<file path="src/rtl/bcd_time_display_mux.sv">
// bcd_time_display_mux
//   Drives a 6-digit multiplexed seven-segment display from the BCD outputs
//   of the 12-hour clock. All six digits are copied into shadow registers once
//   per frame, so one frame never shows a mix of old and new digits. Each digit
//   gets one slot of REFRESH_DIV cycles. The first BLANK_CYCLES cycles of every
//   slot keep all anodes off to suppress ghosting. A leading zero in the hour
//   tens is not shown. The decimal points on digits 2 and 4 blink as a separator.
//
// Parameters
//   REFRESH_DIV   clk cycles per digit slot (>= 2)
//   BLANK_CYCLES  anode-off cycles at the start of each slot (1 .. REFRESH_DIV-1)
//   ACTIVE_LOW    1 inverts seg, dp and an at the pins (common-anode boards)
//
// Ports
//   clk          system clock
//   reset        asynchronous, active-high reset
//   en           scan enable; low holds the scan position and blanks the display
//   sec_units .. hour_tens   BCD digits from the clock (hour_tens is 0/1)
//   seg          segments {g,f,e,d,c,b,a}, logical 1 = lit
//   dp           decimal point, logical 1 = lit
//   an           one-hot digit enable, bit0 = sec_units .. bit5 = hour_tens
//   frame_start  one-cycle pulse in the cycle after a snapshot is taken
module bcd_time_display_mux #(
  parameter int REFRESH_DIV  = 1000,
  parameter int BLANK_CYCLES = 16,
  parameter bit ACTIVE_LOW   = 1'b0
) (
  input  logic       clk,
  input  logic       reset,
  input  logic       en,
  input  logic [3:0] sec_units,
  input  logic [3:0] sec_tens,
  input  logic [3:0] min_units,
  input  logic [3:0] min_tens,
  input  logic [3:0] hour_units,
  input  logic [1:0] hour_tens,
  output logic [6:0] seg,
  output logic       dp,
  output logic [5:0] an,
  output logic       frame_start
);

  localparam int PW = (REFRESH_DIV > 2) ? $clog2(REFRESH_DIV) : 1;
  localparam logic [PW-1:0] LAST_COUNT = PW'(REFRESH_DIV - 1);
  localparam logic [PW-1:0] BLANK_END  = PW'(BLANK_CYCLES);

  logic [PW-1:0] prescaler;
  logic [2:0]    idx;
  logic [3:0]    shadow [6];
  logic          snapshot;

  logic [3:0]    cur_digit;
  logic [6:0]    seg_next;
  logic          dp_next;
  logic [5:0]    an_next;

  logic [6:0]    seg_q;
  logic          dp_q;
  logic [5:0]    an_q;

  // A frame begins at the first cycle of slot 0. Only then are the inputs
  // sampled.
  assign snapshot = en && (prescaler == '0) && (idx == 3'd0);

  // Slot timing. When en is low, both counters hold so that the scan resumes
  // exactly where it stopped.
  always_ff @(posedge clk or posedge reset) begin
    if (reset) begin
      prescaler <= '0;
      idx       <= 3'd0;
    end else if (en) begin
      if (prescaler == LAST_COUNT) begin
        prescaler <= '0;
        idx       <= (idx == 3'd5) ? 3'd0 : idx + 3'd1;
      end else begin
        prescaler <= prescaler + 1'b1;
      end
    end
  end

  // Shadow copy of the digits, plus the frame_start pulse that marks it.
  always_ff @(posedge clk or posedge reset) begin
    if (reset) begin
      for (int i = 0; i < 6; i++) shadow[i] <= 4'd0;
      frame_start <= 1'b0;
    end else begin
      frame_start <= snapshot;
      if (snapshot) begin
        shadow[0] <= sec_units;
        shadow[1] <= sec_tens;
        shadow[2] <= min_units;
        shadow[3] <= min_tens;
        shadow[4] <= hour_units;
        shadow[5] <= {2'b00, hour_tens};
      end
    end
  end

  // Select the shadow digit for the current slot.
  always_comb begin
    cur_digit = 4'd0;
    case (idx)
      3'd0:    cur_digit = shadow[0];
      3'd1:    cur_digit = shadow[1];
      3'd2:    cur_digit = shadow[2];
      3'd3:    cur_digit = shadow[3];
      3'd4:    cur_digit = shadow[4];
      3'd5:    cur_digit = shadow[5];
      default: cur_digit = 4'd0;
    endcase
  end

  // Seven-segment decode. Any non-BCD value shows a dash, so a bad
  // upstream digit is visible on the display.
  always_comb begin
    seg_next = 7'b1000000;
    case (cur_digit)
      4'd0:    seg_next = 7'b0111111;
      4'd1:    seg_next = 7'b0000110;
      4'd2:    seg_next = 7'b1011011;
      4'd3:    seg_next = 7'b1001111;
      4'd4:    seg_next = 7'b1100110;
      4'd5:    seg_next = 7'b1101101;
      4'd6:    seg_next = 7'b1111101;
      4'd7:    seg_next = 7'b0000111;
      4'd8:    seg_next = 7'b1111111;
      4'd9:    seg_next = 7'b1101111;
      default: seg_next = 7'b1000000;
    endcase
  end

  // Anodes stay off in these cases: the scan is disabled, the slot is in its
  // blanking gap, or the slot is a suppressed zero in the hour tens. The
  // separator blinks on the even seconds.
  always_comb begin
    an_next = 6'b000000;
    if (en && (prescaler >= BLANK_END) && (idx <= 3'd5) &&
        !((idx == 3'd5) && (shadow[5] == 4'd0)))
      an_next = 6'b000001 << idx;
    dp_next = en && ((idx == 3'd2) || (idx == 3'd4)) && !shadow[0][0];
  end

  always_ff @(posedge clk or posedge reset) begin
    if (reset) begin
      seg_q <= 7'd0;
      dp_q  <= 1'b0;
      an_q  <= 6'd0;
    end else begin
      seg_q <= seg_next;
      dp_q  <= dp_next;
      an_q  <= an_next;
    end
  end

  // Pin polarity is applied after the register. It never affects frame_start.
  assign seg = seg_q ^ {7{ACTIVE_LOW}};
  assign dp  = dp_q ^ ACTIVE_LOW;
  assign an  = an_q ^ {6{ACTIVE_LOW}};

endmodule

</file>
<file path="config.mk">
export PLATFORM = ihp-sg13g2
export DESIGN_NAME = bcd_time_display_mux
export DESIGN_NICKNAME = d
export VERILOG_FILES = /design/src/rtl/bcd_time_display_mux.sv
export SDC_FILE = /design/constraint.sdc
export NUM_CORES = 1
export LEC_CHECK = 0
export BUFFER_PORTS_ARGS = -buffer_cell sg13g2_buf_2
export CAP_MARGIN = 20
export CORE_UTILIZATION = 51
export CTS_CLUSTER_SIZE = 7
export DETAILED_ROUTE_END_ITERATION = 10
export PLACE_DENSITY_LB_ADDON = 0.05
export RECOVER_POWER = 50
export SLEW_MARGIN = 25
export SYNTH_ARGS = -nofsm -noshare
export SYNTH_HDL_FRONTEND = slang
export SYNTH_SLANG_ARGS = --single-unit
</file>
<file path="constraint.sdc">
create_clock -name clk -period 2 [get_ports clk]
set_input_delay 0.4 -clock clk [delete_from_list [all_inputs] [get_ports clk]]
set_output_delay 0.4 -clock clk [all_outputs]
set_load 0.05 [all_outputs]
</file>
==> results of run 1 <==
==> cell families (layout without fill, tap and decap cells) <==
logic type / count (synthesis) / count (layout) / share of synthesized area, %
xor+xnor: 12 / 12 / 4.15
flops: 50 / 50 / 58.3
mux: 31 / 31 / 13.5
buf+inv: 16 / 76 / 3.80
compound gates: 19 / 19 / 4.75
simple gates: 68 / 68 / 15.4
==> per-stage QoR <==
| step | hold slack (ns) | cells | area (um2) |
|---|---|---|---|
| floorplan | 0.250 | 196 | 4200 |
| global placement | 0.279 | 241 | 4550 |
| detailed placement | 0.292 | 241 | 4550 |
| CTS | 0.306 | 256 | 4710 |
| global route | 0.334 | 256 | 4670 |
| finish | 0.304 | 256 | 4670 |
==> routing by layer <==
metal	vias to the layer above	GRT usage (%)	part of all wire, %
Metal4	3	0.0302	0.75
Metal2	687	14.2	52
Metal3	15	9.65	47
Metal5	-	0	0.43
Metal1	839	-	-
==> critical path, stage by stage (launching register included) <==
cell,delay [ns]
dfrbpq_1,0.22
nor4_1,0.21
nand2_2,0.11
nor4_2,0.41
buf_1,0.28
mux2_2,0.22
==> power breakdown <==
| group | internal, uW | total, uW | switching, uW |
|---|---|---|---|
| combinational | 61.5 | 136 | 74.6 |
| clock | 175 | 384 | 209 |
| sequential | 1430 | 1480 | 51.7 |
| total | 1670 | 2000 | 336 |
==> path summary, 6_finish.rpt <==
| path | endpoint | slack (ns) | depth (start not counted) |
|---|---|---|---|
| max | shadow[16] | 0.43 | 5 |
| min | dp | 0.30 | 1 |
| max reg2reg | shadow[16] | 0.43 | 5 |
| min reg2reg | dp | 0.30 | 1 |
| max in group asynchronous | prescaler[1] | 0.96 | 4 |
| min in group asynchronous | shadow[13] | 0.51 | 2 |
==> area by class of cell <==
| cell class | instances | area, um2 |
|---|---|---|
| Clock inverter | 6 | 32.7 |
| Fill cell | 412 | 3170 |
| Sequential cell | 50 | 2450 |
| Inverter | 6 | 32.7 |
| Timing Repair Buffer | 55 | 450 |
| Multi-Input combinational cell | 130 | 1580 |
| Clock buffer | 9 | 131 |
==> state kept, by name (all words and copies together) (netlist names) <==
signal / count
dp: 1
seg: 7
frame_start: 1
shadow: 22
an: 6
idx: 3
prescaler: 10
==> cells in the final DEF, fill, tap and decap left out <==
cell	synthesis	final
dfrbpq_1	50	50
mux2_1	28	28
buf_2	4	28
buf_1	2	27
nor2_1	14	14
nand2_1	13	13
inv_1	6	12
buf_4	2	9
xnor2_1	7	7
nand3b_1	6	6
a21oi_1	6	6
nor3_1	6	6
o21ai_1	6	6
nand3_1	5	5
xor2_1	5	5
nor4_1	3	4
nand2b_1	4	4
nor2b_1	4	4
and2_1	3	3
a22oi_1	3	3
a221oi_1	3	3
mux2_2	3	3
and4_1	2	2
nand2_2	1	1
or2_1	1	1
or4_1	1	1
nor4_2	2	1
or3_1	1	1
nand4_1	1	1
a21oi_2	1	1
and3_1	1	1
==> flow_metrics.tcl, run 1 <==
set metrics [dict create \
    ir_worst_vdd_mv 2.83 \
    clock.fmax_mhz 638 \
    status "complete, no violations" \
    seq_area_frac_synth_pct 58.3 \
    gr-total-overflow 0 \
    maxSlewHeadroom_pct 82.6 \
    grt_usage_pct 5.84 \
    place_congestion 0.475 \
    hold_viol 0 \
    cts_resized 0 \
    synth_nets 221 \
    clk_path_buf_depth 2 \
    drive_above_1_share_pct 16.8 \
    initial_utilization_pct 53.5 \
    portBuffers 39 \
    worst_slack_ns 0.432 \
    avgSynthCellArea_um2 21.4 \
    tns_ns 0 \
    end_kind "register" \
    synth_flop_cell "dfrbpq_1" \
    synth_top_cell_by_area "dfrbpq_1" \
    tap_cells 0 \
    setup-violations-final 0 \
    worst_ep_arrival_time_ns 1.68 \
    ys_types 32 \
    cts_root_buf "buf_4" \
    clkSlewWorstSetupHoldPaths_ns 0.05 \
    p_leak_uw 0.220 \
    drt_iter0_drc 60 \
    max_slew.worst_pin.slew_ns 0.436 \
    syn_area_mm2 0.00420 \
    dr.pass1.iters 4 \
    maxCapViolCount 0 \
    crit_required_ns 2.12 \
    postCtsSetupRepairBufs 0 \
    antenna_found_initial 0 \
    routed_wl_um 6280 \
    cts_buffers 9 \
    clock_skew_ns 0.00388 \
    antenna_left 0 \
    grt_max_degree 9 \
    fin_nets 277 \
    maxSlewViolCount 0 \
    drt-metal2-wl_um 3260 \
    synth_top_area_share_pct 58.3 \
    tritoncts "built" \
    h-tree-depth 3 \
    vias 1544 \
    die_w_um 126 \
    hold_class "reg2reg" \
    power.density_mw_per_mm2 429 \
    critPathLaunch "prescaler[6]" \
    ys_seq_elements 50 \
    rsz0062_at_grt "no" \
    hpwl_um 5020 \
    synth_most_common_cell "dfrbpq_1" \
    diodes 0 \
    fp.dieH_um 126 \
    wl_per_cell_um 24.5 \
    cts.sinks 50 \
    route.metal3.wl_um 2940 \
    timing.rr.start "prescaler[6]" \
    yosysWarnings 1 \
    netlist_instances 196 \
    crit_path_start_kind "register" \
    ctsHoldBuffers 0 \
    post-place-ws_ns 0.418 \
    io_pins 40 \
    drv_fanout 0 \
    wl_metal4_um 47 \
    crit_fanout 8 \
    area_growth_pct 11.3 \
    worstHoldStart "shadow[20]" \
    fin_crit_ns 1.57 \
    routed_via_density 6.03 \
    synth_area_leaders "dfrbpq_1, mux2_1, nor2_1" \
    grt_first_pass_wirelength_um 10200 \
    grt_pass1_vias 1684 \
    finalCritPeriodShare_pct 78.4 \
    design.core.area_mm2 0.00785 \
    power_uw 2000 \
    path_class "reg2reg" \
    die-area_mm2 0.0158 \
    synthTopCellsByCount "dfrbpq_1, mux2_1, nor2_1, nand2_1, xnor2_1" \
    drc_errors 0 \
    clkLatencyLatePin_ns 0.23 \
    final_util_pct 59.6 \
    rows 23 \
]
Note: power is estimated with default switching activity, not from simulation.
==> inputs of run 2 (changes only) <==
==> constraint.sdc (replaced) <==
create_clock -name clk -period 1.55 [get_ports clk]
set_input_delay 0.31 -clock clk [delete_from_list [all_inputs] [get_ports clk]]
set_output_delay 0.31 -clock clk [all_outputs]
set_load 0.05 [all_outputs]
==> flow_metrics.tcl, run 2 (synthesis gave the netlist of run 1 again) <==
set metrics [dict create \
    drc_errors 0 \
    dr.pass1.iters 4 \
    routed_via_density 6.19 \
    fin_nets 281 \
    rsz0062_at_grt "no" \
    worst_ep_arrival_time_ns 1.50 \
    cts_buffers 9 \
    crit_required_ns 1.66 \
    drt_iter0_drc 105 \
    maxSlewViolCount 0 \
    grt_first_pass_wirelength_um 10600 \
    mostFrequentLayoutCells "dfrbpq_1, buf_2, mux2_1, buf_1" \
    power.density_mw_per_mm2 545 \
    cts.sinks 50 \
    routed_wl_um 6570 \
    finalCritPeriodShare_pct 89.3 \
    grt_pass1_vias 1667 \
    fin_crit_ns 1.38 \
    crit_path_start_kind "register" \
    rr_worst_depth 6 \
    final_area_mm2 0.00475 \
    antenna_found_initial 0 \
    layout_commonest_cell "dfrbpq_1" \
    min_to "shadow[21]" \
    p_comb_share_pct 6.8 \
    area_growth_pct 13.2 \
    fp.dieH_um 126 \
    portBuffers 39 \
    dpl-instance-area_mm2 0.00464 \
    hold_path_depth 2 \
    reg2reg_to "shadow[12]" \
    place_congestion 0.475 \
    end_kind "register" \
    hpwl_um 5240 \
    rrSetupSlack_ns 0.17 \
    vias 1610 \
    p_leak_uw 0.220 \
    clkSlewWorstSetupHoldPaths_ns 0.05 \
    crit_fanout 8 \
    cts_root_buf "buf_4" \
    drv_fanout 0 \
    clkLatencyLatePin_ns 0.23 \
    grt_usage_pct 6.08 \
    design.core.area_mm2 0.00785 \
    die_w_um 126 \
    tap_cells 0 \
    final_util_pct 60.6 \
    gr-total-overflow 0 \
    status "complete, no violations" \
    regMostFlops "shadow" \
    ir_worst_vdd_mv 4.64 \
    tritoncts "built" \
    h-tree-depth 3 \
    p_int_uw 2150 \
    tns_ns 0 \
    power_uw 2590 \
    power_switching_uw 436 \
    clock_skew_ns 0.00517 \
    worstHoldStart "sec_units[1]" \
    cts_resized 0 \
    seq_area_mm2 0.00245 \
    hold_class "in2reg" \
    antenna_left 0 \
    initial_utilization_pct 53.5 \
    drive_above_1_share_pct 22.3 \
    multi_input_area_mm2 0.00159 \
    path_class "reg2reg" \
    largest_reg_flops 22 \
    clk_path_buf_depth 2 \
    worst_slack_ns 0.166 \
    swShare_pct 16.8 \
    post-place-ws_ns 0.214 \
    fill_cells 399 \
    seq_power_share_pct 74.0 \
    maxSlewHeadroom_pct 87.9 \
    postCtsSetupRepairBufs 0 \
    maxCapViolCount 0 \
    timing.rr.start "prescaler[6]" \
    setup-violations-final 0 \
    p_clk_share_pct 19.1 \
    diodes 0 \
    io_pins 40 \
    hold_viol 0 \
    clock.fmax_mhz 723 \
    wl_per_cell_um 25.3 \
    grt_max_degree 9 \
    max_slew.worst_pin.slew_ns 0.304 \
    ctsHoldBuffers 0 \
    die-area_mm2 0.0158 \
    rows 23 \
]
[run 2: cell types whose count changed in the layout (fill, tap and decap cells not counted), sizes merged]
| cell | before | now |
|---|---|---|
| buf | 64 | 68 |
[run 2: metrics by stage]
step | std cells | hold WS, ns
6_report | 260 | 0.263
5_1_grt | 260 | 0.240
2_1_floorplan | 196 | 0.250
4_1_cts | 260 | 0.256
3_3_place_gp | 245 | 0.281
3_5_place_dp | 245 | 0.293
[run 2: cell type report]
| type | instances | area share, % |
|---|---|---|
| Sequential cell | 50 | 51.5 |
| Multi-Input combinational cell | 130 | 33.4 |
| Timing Repair Buffer | 59 | 11.0 |
| Clock buffer | 9 | 2.75 |
| Clock inverter | 6 | 0.687 |
| Inverter | 6 | 0.687 |
[run 2: worst max path at each step]
stage	from	to	slack, ns	cells after the start
after floorplan	reset	an[0]	0.16	1
after global placement	prescaler[6]	shadow[16]	0.22	6
after detailed placement	prescaler[6]	shadow[12]	0.21	6
after CTS	prescaler[6]	shadow[12]	0.19	6
after global routing	prescaler[6]	shadow[12]	0.08	6
final	prescaler[6]	shadow[12]	0.17	6
[run 2: power groups by stage]
stage / clock [uW] / combinational, uW / sequential, uW
after floorplan: 0 / 110 / 1940
after global placement: 0 / 184 / 1930
after detailed placement: 0 / 188 / 1940
after CTS: 513 / 189 / 1920
after global routing: 557 / 199 / 1920
final: 496 / 176 / 1920
[run 2: metal layers]
layer / track usage (%) / part of all wire [%] / vias up / wire, um
Metal5: 0 / 0 / - / 0
Metal4: 0.0604 / 3.7 / 0 / 246
Metal3: 9.43 / 46 / 54 / 3000
Metal2: 15.6 / 51 / 708 / 3320
Metal1: - / - / 848 / -
[run 2: worst max-delay path: stages, from the launching register on]
cell and delay (ns):
dfrbpq_1 0.23, nor4_2 0.15, nand2_1 0.14, nor4_2 0.26, buf_8 0.15, buf_2 0.15
mux2_1 0.19
==> inputs of run 3 (changes only) <==
--- a/config.mk
+++ b/config.mk
@@ -5,12 +5,13 @@
 export SDC_FILE = /design/constraint.sdc
 export NUM_CORES = 1
 export LEC_CHECK = 0
+export ABC_AREA = 1
 export BUFFER_PORTS_ARGS = -buffer_cell sg13g2_buf_2
 export CAP_MARGIN = 20
 export CORE_UTILIZATION = 51
 export CTS_CLUSTER_SIZE = 7
 export DETAILED_ROUTE_END_ITERATION = 10
-export PLACE_DENSITY_LB_ADDON = 0.05
+export PLACE_DENSITY = 0.78
 export RECOVER_POWER = 50
 export SLEW_MARGIN = 25
 export SYNTH_ARGS = -nofsm -noshare
==> constraint.sdc (replaced) <==
create_clock -name clk -period 1.3 [get_ports clk]
set_input_delay 0.26 -clock clk [delete_from_list [all_inputs] [get_ports clk]]
set_output_delay 0.26 -clock clk [all_outputs]
set_load 0.05 [all_outputs]
==> flow_metrics.tcl, run 3 <==
set metrics [dict create \
    post-place-ws_ns 0.0778 \
    synth_flop_cell "dfrbpq_1" \
    worst_ep_arrival_time_ns 1.30 \
    end_kind "register" \
    synth_comb_area_leader "simple AND/OR/NAND/NOR gates" \
    tritoncts "built" \
    design.core.area_mm2 0.00836 \
    grt_max_degree 9 \
    p_int_uw 2570 \
    die_w_um 128 \
    syn_area_mm2 0.00438 \
    path_buf_inv 1 \
    drc_errors 0 \
    ys_types 31 \
    swShare_pct 18.1 \
    dr.pass1.iters 4 \
    antenna_left 0 \
    synth_top_area_share_pct 55.9 \
    synth_mux_area_share_pct 8.29 \
    fp.dieH_um 128 \
    netlist_instances 231 \
    die-area_mm2 0.0163 \
    p_clk_share_pct 19.1 \
    maxCapViolCount 0 \
    wl_metal4_um 155 \
    critPathLaunch "idx[1]" \
    max_slew.worst_pin.slew_ns 0.240 \
    reg2reg_to "seg[3]" \
    rsz0062_at_grt "no" \
    gr-total-overflow 0 \
    power_uw 3140 \
    maxSlewHeadroom_pct 90.4 \
    worst_slack_ns 0.117 \
    h-tree-depth 3 \
    drive_above_1_share_pct 27.7 \
    clkSlewWorstSetupHoldPaths_ns 0.05 \
    tap_cells 0 \
    hold_class "in2reg" \
    seq_area_frac_synth_pct 55.9 \
    io_pins 40 \
    mostFrequentLayoutCells "dfrbpq_1, buf_2, nand2_1, inv_1, mux2_1" \
    layout_commonest_cell "dfrbpq_1" \
    final_util_pct 58.4 \
    initial_utilization_pct 52.4 \
    finalCritPeriodShare_pct 91.0 \
    critPathCapture "seg[3]" \
    postCtsSetupRepairBufs 0 \
    synth_compound_area_share_pct 4.52 \
    ir_worst_vdd_mv 3.86 \
    clock.fmax_mhz 846 \
    diodes 0 \
    hold_viol 0 \
    drt_iter0_drc 62 \
    area_growth_pct 11.6 \
    seq_power_share_pct 72.7 \
    clkLatencyLatePin_ns 0.24 \
    setup-violations-final 0 \
    path_class "reg2reg" \
    synth_area_leaders "dfrbpq_1, mux2_1, nand2_1" \
    synth_most_common_cell "dfrbpq_1" \
    synth_xor_area_share_pct 1.33 \
    rows 24 \
    regMostFlops "shadow" \
    cp_slowest_cell "dfrbpq_2" \
    cts_buffers 9 \
    clock_skew_ns 0.00689 \
    rrSetupSlack_ns 0.12 \
    synthSimpleGateAreaFrac_pct 23.5 \
    cts_root_buf "buf_4" \
    drt-metal2-wl_um 3510 \
    p_leak_uw 0.241 \
    worstPathCellList "buf_2 -> nor2_2 -> nand2_2 -> o21ai_1 -> nand2b_1 -> nand3_1 -> nor2b_1 -> nor2b_1" \
    grt_usage_pct 6.14 \
    synth_top_cell_by_area "dfrbpq_1" \
    worstSetupPathDepth 8 \
    place_congestion 0.474 \
    maxSlewViolCount 0 \
    clk_path_buf_depth 2 \
    synth_nets 256 \
    ys_seq_elements 50 \
    fin_nets 317 \
    crit_fanout 7 \
    yosysWarnings 1 \
    grt_first_pass_wirelength_um 10900 \
    fill_cells 446 \
    grt_pass1_vias 1871 \
    power.density_mw_per_mm2 643 \
    power_switching_uw 568 \
    status "complete, no violations" \
    routed_wl_um 6800 \
    cts.sinks 50 \
    wl_per_cell_um 23.0 \
    path_delay_family "simple AND/OR/NAND/NOR gates" \
    fin_crit_ns 1.18 \
    vias 1723 \
    antenna_found_initial 0 \
    avgSynthCellArea_um2 19.0 \
    route.metal3.wl_um 3130 \
    largest_reg_flops 22 \
    rr_worst_depth 8 \
    routed_via_density 5.82 \
    crit_path_start_kind "register" \
    synthTopCellsByCount "dfrbpq_1, nand2_1, mux2_1, inv_1, nand3_1" \
    cpPeakStageDelay_ns 0.23 \
    portBuffers 39 \
    hpwl_um 5460 \
    timing.rr.start "idx[1]" \
    tns_ns 0 \
    crit_required_ns 1.42 \
    p_comb_share_pct 8.2 \
    drv_fanout 0 \
    crit_top_cell "nor2b_1" \
]
-- run 3: metal layers --
metal	up-vias	share of wire (%)	track usage (%)
Metal2	758	52	15.2
Metal4	0	2.3	0
Metal5	-	0	0
Metal3	26	46	9.95
Metal1	939	-	-
-- run 3: final cells by class --
class                   count  area, um2  share of cell area, %
clock buffers               9        131                   2.67
clock inverters             6       32.7                  0.669
inverters                  23        143                   2.93
multi-input cells         154       1650                   33.8
flip-flops and latches     50       2450                   50.3
repair buffers             54        472                   9.66
-- run 3: power groups by stage --
stage	logic, uW	clock network (uW)	registers [uW]
2_1_floorplan	181	0	2290
3_3_place_gp	251	0	2310
3_5_place_dp	262	0	2310
4_1_cts	261	616	2280
5_1_grt	296	669	2290
6_report	257	599	2280
-- run 3: kinds of logic (layout without fill, tap and decap cells) --
group | Yosys count | in the layout
DFF | 50 | 50
xor gates and xnor gates | 4 | 4
AOI/OAI and AO/OA | 20 | 20
and+or+nand+nor | 110 | 110
buffers and inverters | 27 | 92
muxes | 20 | 20
-- run 3: worst register-to-register path: stages, from the launching register on --
cell	delay (ns)
dfrbpq_2	0.23
buf_2	0.12
nor2_2	0.13
nand2_2	0.09
o21ai_1	0.14
nand2b_1	0.14
nand3_1	0.08
nor2b_1	0.09
nor2b_1	0.05
-- run 3: metrics by stage --
stage               area [um2]  cells  hold slack, ns
global route              4880    296           0.167
finish                    4880    296           0.196
detailed placement        4720    281           0.287
floorplan                 4380    231           0.250
CTS                       4890    296           0.181
global placement          4720    281           0.285
-- run 3: worst min-delay path by stage --
| stage | end | start | slack [ns] | cells after the start |
|---|---|---|---|---|
| 2_1_floorplan | dp | shadow[20] | 0.25 | 1 |
| 3_3_place_gp | prescaler[0] | prescaler[0] | 0.29 | 1 |
| 3_5_place_dp | prescaler[0] | prescaler[0] | 0.29 | 1 |
| 4_1_cts | prescaler[0] | en | 0.18 | 2 |
| 5_1_grt | shadow[0] | hour_tens[0] | 0.17 | 3 |
| 6_report | prescaler[0] | en | 0.20 | 2 |
-- run 3: repair_timing --
item / in CTS / in global routing
hold buffers: 0 / 0
gates resized for setup: 0 / 5
endpoints found under the setup margin: 0 / 3
